$ cat config.mk
export PLATFORM = asap7
export DESIGN_NAME = ps2_mem_editor
export DESIGN_NICKNAME = d
export VERILOG_FILES = /design/src/rtl/ps2_pkg.sv /design/src/rtl/ps2_rx.sv /design/src/rtl/ps2_mem_editor.sv
export SDC_FILE = /design/constraint.sdc
export NUM_CORES = 1
export LEC_CHECK = 0
export BUFFER_PORTS_ARGS = -buffer_cell BUFx2_ASAP7_75t_R
export CORE_MARGIN = 1.5
export CORE_UTILIZATION = 55
export CORNER = BC
export CTS_BUF_LIST = BUFx4_ASAP7_75t_R
export DETAILED_ROUTE_END_ITERATION = 8
export GPL_TIMING_DRIVEN = 0
export PLACE_DENSITY_LB_ADDON = 0.15
export SYNTH_ARGS = -nofsm -noshare
export SYNTH_HDL_FRONTEND = slang
export SYNTH_SLANG_ARGS = --single-unit
$ cat constraint.sdc
# times in ps, capacitances in fF
create_clock -name memoryCLK -period 320 [get_ports memoryCLK]
set_input_delay 32 -clock memoryCLK [delete_from_list [all_inputs] [get_ports memoryCLK]]
set_output_delay 32 -clock memoryCLK [all_outputs]
set_load 0.5 [all_outputs]
$ cat src/rtl/ps2_pkg.sv
// Shared definitions for the PS/2 memory editor: scan codes, FSM encodings,
// default address width and the hex-key lookup.
package ps2_pkg;

    localparam int ADDR_W_DEF = 12;

    // Receiver and editor state encodings
    typedef enum logic [1:0] {
        RX_IDLE   = 2'd0,
        RX_DATA   = 2'd1,
        RX_PARITY = 2'd2,
        RX_STOP   = 2'd3
    } rx_state_t;

    typedef enum logic [1:0] {
        ED_HI = 2'd0,
        ED_LO = 2'd1,
        ED_WR = 2'd2
    } ed_state_t;

    // Prefix bytes
    localparam logic [7:0] CODE_BRK = 8'hF0;
    localparam logic [7:0] CODE_EXT = 8'hE0;

    // Non-extended control key
    localparam logic [7:0] KEY_ESC = 8'h76;

    // Extended arrow keys
    localparam logic [7:0] KEY_LEFT  = 8'h6B;
    localparam logic [7:0] KEY_RIGHT = 8'h74;
    localparam logic [7:0] KEY_UP    = 8'h75;
    localparam logic [7:0] KEY_DOWN  = 8'h72;

    // Hex digit make codes, scan set 2
    localparam logic [7:0] KEY_0 = 8'h45;
    localparam logic [7:0] KEY_1 = 8'h16;
    localparam logic [7:0] KEY_2 = 8'h1E;
    localparam logic [7:0] KEY_3 = 8'h26;
    localparam logic [7:0] KEY_4 = 8'h25;
    localparam logic [7:0] KEY_5 = 8'h2E;
    localparam logic [7:0] KEY_6 = 8'h36;
    localparam logic [7:0] KEY_7 = 8'h3D;
    localparam logic [7:0] KEY_8 = 8'h3E;
    localparam logic [7:0] KEY_9 = 8'h46;
    localparam logic [7:0] KEY_A = 8'h1C;
    localparam logic [7:0] KEY_B = 8'h32;
    localparam logic [7:0] KEY_C = 8'h21;
    localparam logic [7:0] KEY_D = 8'h23;
    localparam logic [7:0] KEY_E = 8'h24;
    localparam logic [7:0] KEY_F = 8'h2B;

    // Returns {is_hex, nibble}; is_hex=0 for any non-digit code
    function automatic logic [4:0] hex_lookup(input logic [7:0] code);
        logic [4:0] r;
        r = 5'h00;
        case (code)
            KEY_0: r = {1'b1, 4'h0};
            KEY_1: r = {1'b1, 4'h1};
            KEY_2: r = {1'b1, 4'h2};
            KEY_3: r = {1'b1, 4'h3};
            KEY_4: r = {1'b1, 4'h4};
            KEY_5: r = {1'b1, 4'h5};
            KEY_6: r = {1'b1, 4'h6};
            KEY_7: r = {1'b1, 4'h7};
            KEY_8: r = {1'b1, 4'h8};
            KEY_9: r = {1'b1, 4'h9};
            KEY_A: r = {1'b1, 4'hA};
            KEY_B: r = {1'b1, 4'hB};
            KEY_C: r = {1'b1, 4'hC};
            KEY_D: r = {1'b1, 4'hD};
            KEY_E: r = {1'b1, 4'hE};
            KEY_F: r = {1'b1, 4'hF};
            default: r = 5'h00;
        endcase
        return r;
    endfunction

endpackage

$ cat src/rtl/ps2_rx.sv
// PS/2 frame receiver: synchronizes the raw keyboard lines, detects falling
// edges of the PS/2 clock and assembles 11-bit frames into scan-code bytes.
module ps2_rx
    import ps2_pkg::*;
#(
    parameter int TIMEOUT_CYCLES = 50000
) (
    input  logic       memoryCLK,
    input  logic       rst_n,
    input  logic       ps2_clk,
    input  logic       ps2_data,
    output logic       code_valid,
    output logic [7:0] code,
    output logic       frame_err
);

    localparam int TO_W = $clog2(TIMEOUT_CYCLES + 1);

    logic            clk_p0, clk_p1, clk_p2;
    logic            dat_p0, dat_p1;
    logic            fall;
    rx_state_t       state;
    logic [2:0]      bit_cnt;
    logic [TO_W-1:0] to_cnt;
    logic [7:0]      shreg;
    logic            par_bit;
    logic            par_ok;

    // clk_p2 holds the previous synchronized level, so a fall is high-then-low
    assign fall   = clk_p2 & ~clk_p1;
    assign par_ok = ^{shreg, par_bit};

    // Two-flop synchronizers for both lines plus the edge-detect history flop
    always_ff @(posedge memoryCLK) begin
        if (!rst_n) begin
            clk_p0 <= 1'b1;
            clk_p1 <= 1'b1;
            clk_p2 <= 1'b1;
            dat_p0 <= 1'b1;
            dat_p1 <= 1'b1;
        end else begin
            clk_p0 <= ps2_clk;
            clk_p1 <= clk_p0;
            clk_p2 <= clk_p1;
            dat_p0 <= ps2_data;
            dat_p1 <= dat_p0;
        end
    end

    // Data bits shift in LSB first; the parity bit is captured for the stop check
    always_ff @(posedge memoryCLK) begin
        if (fall && state == RX_DATA) begin
            shreg <= {dat_p1, shreg[7:1]};
        end
        if (fall && state == RX_PARITY) begin
            par_bit <= dat_p1;
        end
        if (fall && state == RX_STOP) begin
            code <= shreg;
        end
    end

    // Frame FSM with inactivity timeout; outputs are single-cycle pulses
    always_ff @(posedge memoryCLK) begin
        if (!rst_n) begin
            state      <= RX_IDLE;
            bit_cnt    <= 3'd0;
            to_cnt     <= '0;
            code_valid <= 1'b0;
            frame_err  <= 1'b0;
        end else begin
            code_valid <= 1'b0;
            frame_err  <= 1'b0;

            if (state == RX_IDLE || fall) begin
                to_cnt <= '0;
            end else if (to_cnt == TO_W'(TIMEOUT_CYCLES - 1)) begin
                // A stalled partial frame is dropped and reported
                state     <= RX_IDLE;
                frame_err <= 1'b1;
                to_cnt    <= '0;
            end else begin
                to_cnt <= to_cnt + 1'b1;
            end

            if (fall) begin
                case (state)
                    RX_IDLE: begin
                        if (!dat_p1) begin
                            state   <= RX_DATA;
                            bit_cnt <= 3'd0;
                        end
                    end
                    RX_DATA: begin
                        bit_cnt <= bit_cnt + 3'd1;
                        if (bit_cnt == 3'd7) begin
                            state <= RX_PARITY;
                        end
                    end
                    RX_PARITY: begin
                        state <= RX_STOP;
                    end
                    RX_STOP: begin
                        if (dat_p1 && par_ok) begin
                            code_valid <= 1'b1;
                        end else begin
                            frame_err <= 1'b1;
                        end
                        state <= RX_IDLE;
                    end
                    default: state <= RX_IDLE;
                endcase
            end
        end
    end

endmodule

$ cat src/rtl/ps2_mem_editor.sv
// Keyboard-driven memory editor: two hex keys form a byte that is written at
// the current address, arrow keys move the address and Esc abandons an entry.
module ps2_mem_editor
    import ps2_pkg::*;
#(
    parameter int TIMEOUT_CYCLES = 50000,
    parameter int ADDR_W         = ADDR_W_DEF
) (
    input  logic              memoryCLK,
    input  logic              rst_n,
    input  logic              ps2_clk,
    input  logic              ps2_data,
    output logic [ADDR_W-1:0] Adress,
    output logic [7:0]        DataIN,
    output logic              WE,
    output logic              pending,
    output logic              frame_err
);

    logic       code_valid;
    logic [7:0] code;
    logic [4:0] hex;
    logic       brk;
    logic       ext;
    ed_state_t  ed_state;

    ps2_rx #(
        .TIMEOUT_CYCLES(TIMEOUT_CYCLES)
    ) u_rx (
        .memoryCLK (memoryCLK),
        .rst_n     (rst_n),
        .ps2_clk   (ps2_clk),
        .ps2_data  (ps2_data),
        .code_valid(code_valid),
        .code      (code),
        .frame_err (frame_err)
    );

    assign hex = hex_lookup(code);

    // Prefix tracking, key decode and the nibble-entry / write sequencer
    always_ff @(posedge memoryCLK) begin
        if (!rst_n) begin
            ed_state <= ED_HI;
            Adress   <= '0;
            DataIN   <= 8'h00;
            WE       <= 1'b0;
            pending  <= 1'b0;
            brk      <= 1'b0;
            ext      <= 1'b0;
        end else begin
            WE <= 1'b0;

            // Write strobe for one cycle, then advance the address the cycle after
            if (ed_state == ED_WR) begin
                if (!WE) begin
                    WE <= 1'b1;
                end else begin
                    Adress   <= Adress + ADDR_W'(1);
                    pending  <= 1'b0;
                    ed_state <= ED_HI;
                end
            end

            if (code_valid) begin
                if (code == CODE_BRK) begin
                    brk <= 1'b1;
                end else if (code == CODE_EXT) begin
                    ext <= 1'b1;
                end else begin
                    brk <= 1'b0;
                    ext <= 1'b0;
                    // Releases are dropped; codes arriving mid-write are dropped too
                    if (!brk && ed_state != ED_WR) begin
                        if (ext) begin
                            case (code)
                                KEY_LEFT:  Adress <= Adress - ADDR_W'(1);
                                KEY_RIGHT: Adress <= Adress + ADDR_W'(1);
                                KEY_UP:    Adress <= Adress - ADDR_W'(16);
                                KEY_DOWN:  Adress <= Adress + ADDR_W'(16);
                                default:   ;
                            endcase
                        end else if (hex[4]) begin
                            if (ed_state == ED_HI) begin
                                DataIN[7:4] <= hex[3:0];
                                pending     <= 1'b1;
                                ed_state    <= ED_LO;
                            end else begin
                                DataIN[3:0] <= hex[3:0];
                                ed_state    <= ED_WR;
                            end
                        end else if (code == KEY_ESC) begin
                            pending  <= 1'b0;
                            ed_state <= ED_HI;
                        end
                    end
                end
            end
        end
    end

endmodule

==> reports/results.txt, run 1 <==
Status - complete, no violations
Most Used Layer, Global Route - M2
CP arrival - 335 ps
CP bufs+invs - 2
Die W - 13.82 um
Sink Count - 71
Grt M2 use - 0.1801
Fin crit share - 0.9013
Delay-heaviest family, CP - compound AO/OA/AOI/OAI gates
PwrDens - 7993 nW/um^2
Fillcell total - 628
Leak pwr - 50.27 nW
Worst Hold Class - input pin to flop
Core footprint - 113.7 um^2
# rows - 39
Seq/Total Area, Yosys - 0.3215
Endpoints failing setup - 0
Clock Pin Slew Worst Setup and Hold Paths - 18 ps
Critical path endpoint category - flop
Placer Congestion - 0.5330
Synth area leader - DFFHQNx1
Maximum clock rate - 3467 MHz
Port Buffers - 25
Switching Share - 0.2547
First DRT Iteration DRCs - 138
Synthesis Warnings - 1
Clock Skews - 3.282 ps
Die area - 191.0 um^2
Via density per instance - 7.290
Reg power frac - 0.595
CTS Buf Count - 9
IO Count - 27
Largest net degree at the start of global routing - 14
Mapped cell area - 64.40 um^2
Worst Hold Depth - 3
R2R Path End - Adress[7]$_SDFF_PN0_
Dpl hpwl - 892.8 um
Root Driver - BUFx4
Critical Path RT - 366 ps
Residual DRC - 0
Chip Height - 13.82 um
Hold Crit Endpoint - u_rx.dat_p0$_SDFF_PN1_
Hold path start - ps2_data
Wire length after detailed routing - 1208 um
First-pass GRT wire length - 1984 um
CTS tree - built
Final hold viol count - 0
Number of global-route vias before repair - 4,259
Worst slew margin - 0.7433
Top cells by area, synth - DFFHQNx1 (32%), XNOR2x2 (6.7%), NAND2x1 (5.8%)
Mean area per synthesized cell - 0.1229 um^2
Layout Nets - 566
Fraction of layout cells with a size suffix above 1 - 0.3827
Cells after Synth - 524
Setup TNS - 0 ps
Longest Clk Path Bufs - 2
DRT antenna net count - 0
Worst-skew pair later-pin latency - 49 ps
Commonest cells post-synth - DFFHQNx1 (71), INVx1 (49), NAND2x1 (43)
P_sw - 0.1432 mW
Remaining Overflow, GRT - 0
Crit-path max FO - 10
Global Route M4 Usage - 0.02103
Setup ws final - 31.59 ps
Post-detailed-route wirelength per cell - 1.873 um
CP max stage cell - DFFHQNx1
Post-CTS Resized - 0
Synth top area share - 0.3215
P_int - 0.4190 mW
H-tree depth - 3
Maxcap violations - 0
Worst r2r src - u_rx.code[1]$_DFFE_PP_
Fin crit period - 288.4 ps
Yosys cell types - 36
Net count after synthesis - 528
Setup Crit Path Kind - flop to flop
VDD IR max - 3.692 mV
Layout overhead on the synthesized area - 9.237%
Clock power frac - 0.382
Cell Chain, Critical Path - INVx1 -> AND4x1 -> OA21x2 -> BUFx2 -> OAI21x1 -> AND2x2 -> OA211x2 -> AO21x1
Grt M3 use - 0.1520
Register-to-register setup slack - 32 ps
Critical Path Max Stage Delay - 54 ps
Diodes inserted - 0
R2R cell count - 8
Gr usage total - 0.07722
#FFs+latches synth - 71
Comb pwr share - 0.023
Max-slew violation count - 0
Initial Utilization - 0.5663
DP Area - 68.50 um^2
Drt pass-1 iters - 4
Worst Setup Start Kind - flop
Most common cell in the synthesized netlist - DFFHQNx1
RSZ-0062 raised after global routing - no
Top FF cell, synth - DFFHQNx1
Dpl ws - 34.98 ps
Vias - 4,702
Hold WS - 8.748 ps
Post-route design area - 70.35 um^2
Slew of the pin with the lowest slew margin - 82.16 ps
Post-synthesis async set-or-reset flop share - 0
## worst min-delay path, cell delays in order
cell and delay [ps]:
BUFx2 10, BUFx2 12, OR2x2 15
## per-stage QoR
stage,std cells,utilization,power [mW]
after floorplan,524,-,0.3576
after global routing,645,0.6186,0.5752
after global placement,627,0.6023,0.3601
after CTS,645,0.6186,0.5661
final,645,0.6186,0.5623
after detailed placement,627,0.6023,0.3602
## area by class of cell
class                   count  area [um^2]  share of cell area
plain buffers              31        2.260             0.03212
well taps                  78        2.274             0.03233
multi-input cells         373        39.29              0.5585
clock buffers               9       0.9185             0.01306
clock inverters             7       0.7873             0.01119
inverters                  49        2.143             0.03047
repair buffers             27        1.968             0.02798
flip-flops and latches     71        20.70              0.2943
## registers in the layout (all words and copies together) (netlist names), 2 cells and up
name,cells
u_rx.bit_cnt,3
Adress,12
u_rx.shreg,8
ed_state,2
u_rx.to_cnt,16
u_rx.state,2
u_rx.code,8
DataIN,8
## repair_timing
action	4_1_cts	5_1_grt
setup buffers	0	0
hold endpoints to repair	2	0
hold buffers	2	0
## routing by layer
| layer | vias to the layer above | routed length [um] |
|---|---|---|
| M1 | 1909 | - |
| M3 | 257 | 592 |
| M2 | 2505 | 485 |
| M6 | 0 | 0 |
| M5 | 0 | 24 |
| M4 | 31 | 106 |
| M7 | - | 0 |
## worst max-delay path by stage
stage	from	end	slack (ps)	depth (start not counted)
2_1_floorplan	u_rx.to_cnt[0]$_SDFF_PP0_	u_rx.to_cnt[15]$_SDFF_PP0_	63	7
3_3_place_gp	u_rx.code[1]$_DFFE_PP_	Adress[10]$_SDFF_PN0_	37	8
3_5_place_dp	u_rx.code[1]$_DFFE_PP_	Adress[10]$_SDFF_PN0_	35	8
4_1_cts	u_rx.code[1]$_DFFE_PP_	Adress[7]$_SDFF_PN0_	37	8
5_1_grt	u_rx.code[1]$_DFFE_PP_	Adress[5]$_SDFF_PN0_	27	8
6_report	u_rx.code[1]$_DFFE_PP_	Adress[7]$_SDFF_PN0_	32	8
## kinds of logic after synthesis
family	count (synthesis)	share of synthesized area
AOI/OAI and AO/OA	136	0.2361
xor gates and xnor gates	32	0.07992
adders and majority gates	1	0.002038
buffers and inverters	80	0.06837
DFF	71	0.3215
and+or+nand+nor	204	0.2921
## power by group through the flow
| stage | Clock (mW) | Combinational [mW] | Sequential [mW] |
|---|---|---|---|
| floorplan | 0 | 0.00999 | 0.348 |
| global placement | 0 | 0.0124 | 0.348 |
| detailed placement | 0 | 0.0124 | 0.348 |
| CTS | 0.218 | 0.0130 | 0.335 |
| global route | 0.227 | 0.0136 | 0.334 |
| finish | 0.215 | 0.0129 | 0.335 |
## layout by cell type, fill, tap and decap left out, types with 2 or more instances in the layout
cell      instances
AO22x1            7
DFFHQNx1         71
OR3x2             3
OA211x2          15
OA21x2           33
OR2x2            11
AO32x1           11
INVx2             2
AOI211x1          3
BUFx2            58
OR5x1             4
AO221x1           9
XNOR2x2          27
NOR3x1            2
AND3x1           42
XOR2x2            4
INVx1            49
AND5x1            7
AND2x2           38
AND4x1           14
BUFx4             9
OR2x4             4
OR3x1            18
AO21x1           31
OA22x2            2
AOI21x1          15
INVx4             2
OAI21x1           8
NOR2x1           13
NAND2x1          43
No activity file was read; power rests on OpenSTA's default activity.
==> run 2: changes to the inputs <==
--- a/config.mk
+++ b/config.mk
@@ -10,6 +10,7 @@
 export CORE_UTILIZATION = 55
 export CORNER = BC
 export CTS_BUF_LIST = BUFx4_ASAP7_75t_R
+export CTS_CLUSTER_SIZE = 30
 export DETAILED_ROUTE_END_ITERATION = 8
 export GPL_TIMING_DRIVEN = 0
 export PLACE_DENSITY_LB_ADDON = 0.15
==> constraint.sdc (replaced) <==
# times in ps, capacitances in fF
create_clock -name memoryCLK -period 320 [get_ports memoryCLK]
set_input_delay 48 -clock memoryCLK [delete_from_list [all_inputs] [get_ports memoryCLK]]
set_output_delay 48 -clock memoryCLK [all_outputs]
set_load 0.5 [all_outputs]
==> run 2 against run 1 <==
Compared with the run above:
- via count fell by 0.53%
- clock power hardly changed
- utilization decreased by 0.13 points
- sequential power about the same
- maximum frequency up 0.35%
- worst setup slack gained 1.0 ps
- flip-flop and latch count unchanged
- critical path depth stayed put
- final area is 0.21% lower
- cell count fell by 0.31%
- power about the same
- global-route usage is the same
- largest cell class unchanged
- highest routed layer unchanged
==> reports/results.txt, run 2 (synthesis gave the netlist of run 1 again) <==
Port Buffers - 25 (unchanged)
DP Area - 68.50 um^2 (unchanged)
Die W - 13.82 um (unchanged)
Placed cells - 627 (unchanged)
Clock Pin Slew Worst Setup and Hold Paths - 19 ps (about the same)
Diodes inserted - 0 (unchanged)
Remaining Overflow, GRT - 0 (unchanged)
Most flops, register - u_rx.to_cnt
CP max stage cell - DFFHQNx1
Post-CTS Resized - 0 (unchanged)
Post-route design area - 70.20 um^2 (-0.21%)
Post-CTS Setup Bufs - 0 (unchanged)
Vias - 4,677 (-0.53%)
CTS Buf Count - 9 (unchanged)
Number of global-route vias before repair - 4,245 (-0.33%)
Worst Hold Class - input pin to flop
Initial Utilization - 0.5663 (unchanged)
CTS tree - built
Endpoints failing setup - 0 (unchanged)
Crit-path max FO - 10 (unchanged)
Critical path endpoint category - flop
Most frequent cells in the layout - DFFHQNx1 (71), BUFx2 (56), INVx1 (49), NAND2x1 (43), AND3x1 (42)
Worst-skew pair later-pin latency - 48 ps (about the same)
Worst Setup Start Kind - flop
Largest net degree at the start of global routing - 14 (unchanged)
Critical Path RT - 366 ps (about the same)
Layout overhead on the synthesized area - 9.010%
Maximum clock rate - 3480 MHz (+0.35%)
Chip Height - 13.82 um (unchanged)
Gr usage total - 0.07722 (unchanged)
Longest Clk Path Bufs - 2 (unchanged)
Max-slew violation count - 0 (unchanged)
Sink Count - 71 (unchanged)
Dpl hpwl - 892.8 um (unchanged)
# rows - 39 (unchanged)
Fraction of layout cells with a size suffix above 1 - 0.3805 (-0.002185)
Critical Path Max Stage Delay - 54 ps (about the same)
Die area - 191.0 um^2 (unchanged)
Core footprint - 113.7 um^2 (unchanged)
Maxcap violations - 0 (unchanged)
Leak pwr - 50.18 nW (-0.17%)
Worst slew margin - 0.7418 (-0.001450)
H-tree depth - 3 (unchanged)
CP arrival - 334 ps (about the same)
Final hold viol count - 0 (unchanged)
IO Count - 27 (unchanged)
Max reg flops - 16 (unchanged)
DRT antenna net count - 0 (unchanged)
Fin crit share - 0.8981 (-0.003168)
Via density per instance - 7.274 (-0.22%)
Cell Chain, Critical Path - INVx1 -> AND4x1 -> OA21x2 -> BUFx2 -> OAI21x1 -> AO221x1 -> AO21x1 -> OA211x2
Commonest non-fill, non-tap cell in the layout - DFFHQNx1
Slew of the pin with the lowest slew margin - 82.62 ps (+0.4642 ps)
Post-detailed-route wirelength per cell - 1.872 um (about the same)
Fin cells - 643 (-0.31%)
Leading registers by flop count - u_rx.to_cnt (16), Adress (12)
Placer Congestion - 0.5330 (unchanged)
Root Driver - BUFx4
Residual DRC - 0 (unchanged)
Hold buffers post-CTS - 0 (-2)
PwrDens - 8011 nW/um^2 (+0.23%)
Status - complete, no violations
Hold WS - 12.69 ps (+3.945 ps)
First DRT Iteration DRCs - 121 (-12%)
Fin crit period - 287.4 ps (-1.014 ps)
Overall power - 0.5624 mW (about the same)
Setup TNS - 0 ps (unchanged)
VDD IR max - 3.707 mV (+0.40%)
Layout Nets - 564 (-0.35%)
First-pass GRT wire length - 1983 um (about the same)
RSZ-0062 raised after global routing - no
Clock Skews - 3.048 ps (-0.2336 ps)
Setup Crit Path Kind - flop to flop
Drt pass-1 iters - 4 (unchanged)
Wire length after detailed routing - 1204 um (-0.33%)
## run 2: cell count changes in the layout (fill, tap and decap cells not counted)
| cell | change |
|---|---|
| BUFx2 | -2 |
## run 2: critical path, delay by kind of cell (launching register included)
kind                   cells  cell delay (ps)
AO/OA/AOI/OAI              5              124
buffers and inverters      2               57
AND/OR/NAND/NOR            1               45
flip-flops                 1               54
## run 2: cell type report
cell class	count	area [um^2]
Buffer	31	2.260
Clock buffer	9	0.9185
Clock inverter	7	0.7873
Fill cell	628	43.52
Inverter	49	2.143
Multi-Input combinational cell	373	39.29
Sequential cell	71	20.70
Tap cell	78	2.274
Timing Repair Buffer	25	1.823
## run 2: worst paths after layout
| check | start | cells past startpoint | slack (ps) | end |
|---|---|---|---|---|
| setup / recovery | u_rx.code[1]$_DFFE_PP_ | 8 | 33 | Adress[10]$_SDFF_PN0_ |
| hold / removal | ps2_data | 2 | 13 | u_rx.dat_p0$_SDFF_PN1_ |
| setup reg to reg | u_rx.code[1]$_DFFE_PP_ | 8 | 33 | Adress[10]$_SDFF_PN0_ |
| hold reg to reg | u_rx.clk_p0$_SDFF_PN1_ | 1 | 31 | u_rx.clk_p1$_SDFF_PN1_ |
## run 2: metal layers
metal	up-vias	share of wire	wire length, um	global-route usage
M7	-	0	0	0
M6	0	0	0	0
M2	2479	0.40	484	0.1803
M5	0	0.021	25	0.02264
M3	260	0.49	589	0.1520
M1	1905	-	-	-
M4	33	0.087	105	0.02083
## run 2: per-stage QoR
step,setup slack [ps],utilization
after global placement,37.45,0.6023
after global routing,26.84,0.6173
after floorplan,62.56,-
final,32.61,0.6173
after CTS,37.49,0.6173
after detailed placement,34.98,0.6023
## run 2: power breakdown
part	internal, mW	leakage (nW)	switching, mW
clock network	0.0802	1.11	0.135
registers	0.334	11.2	0.00111
logic	0.00497	37.9	0.00742
total	0.419	50.2	0.144
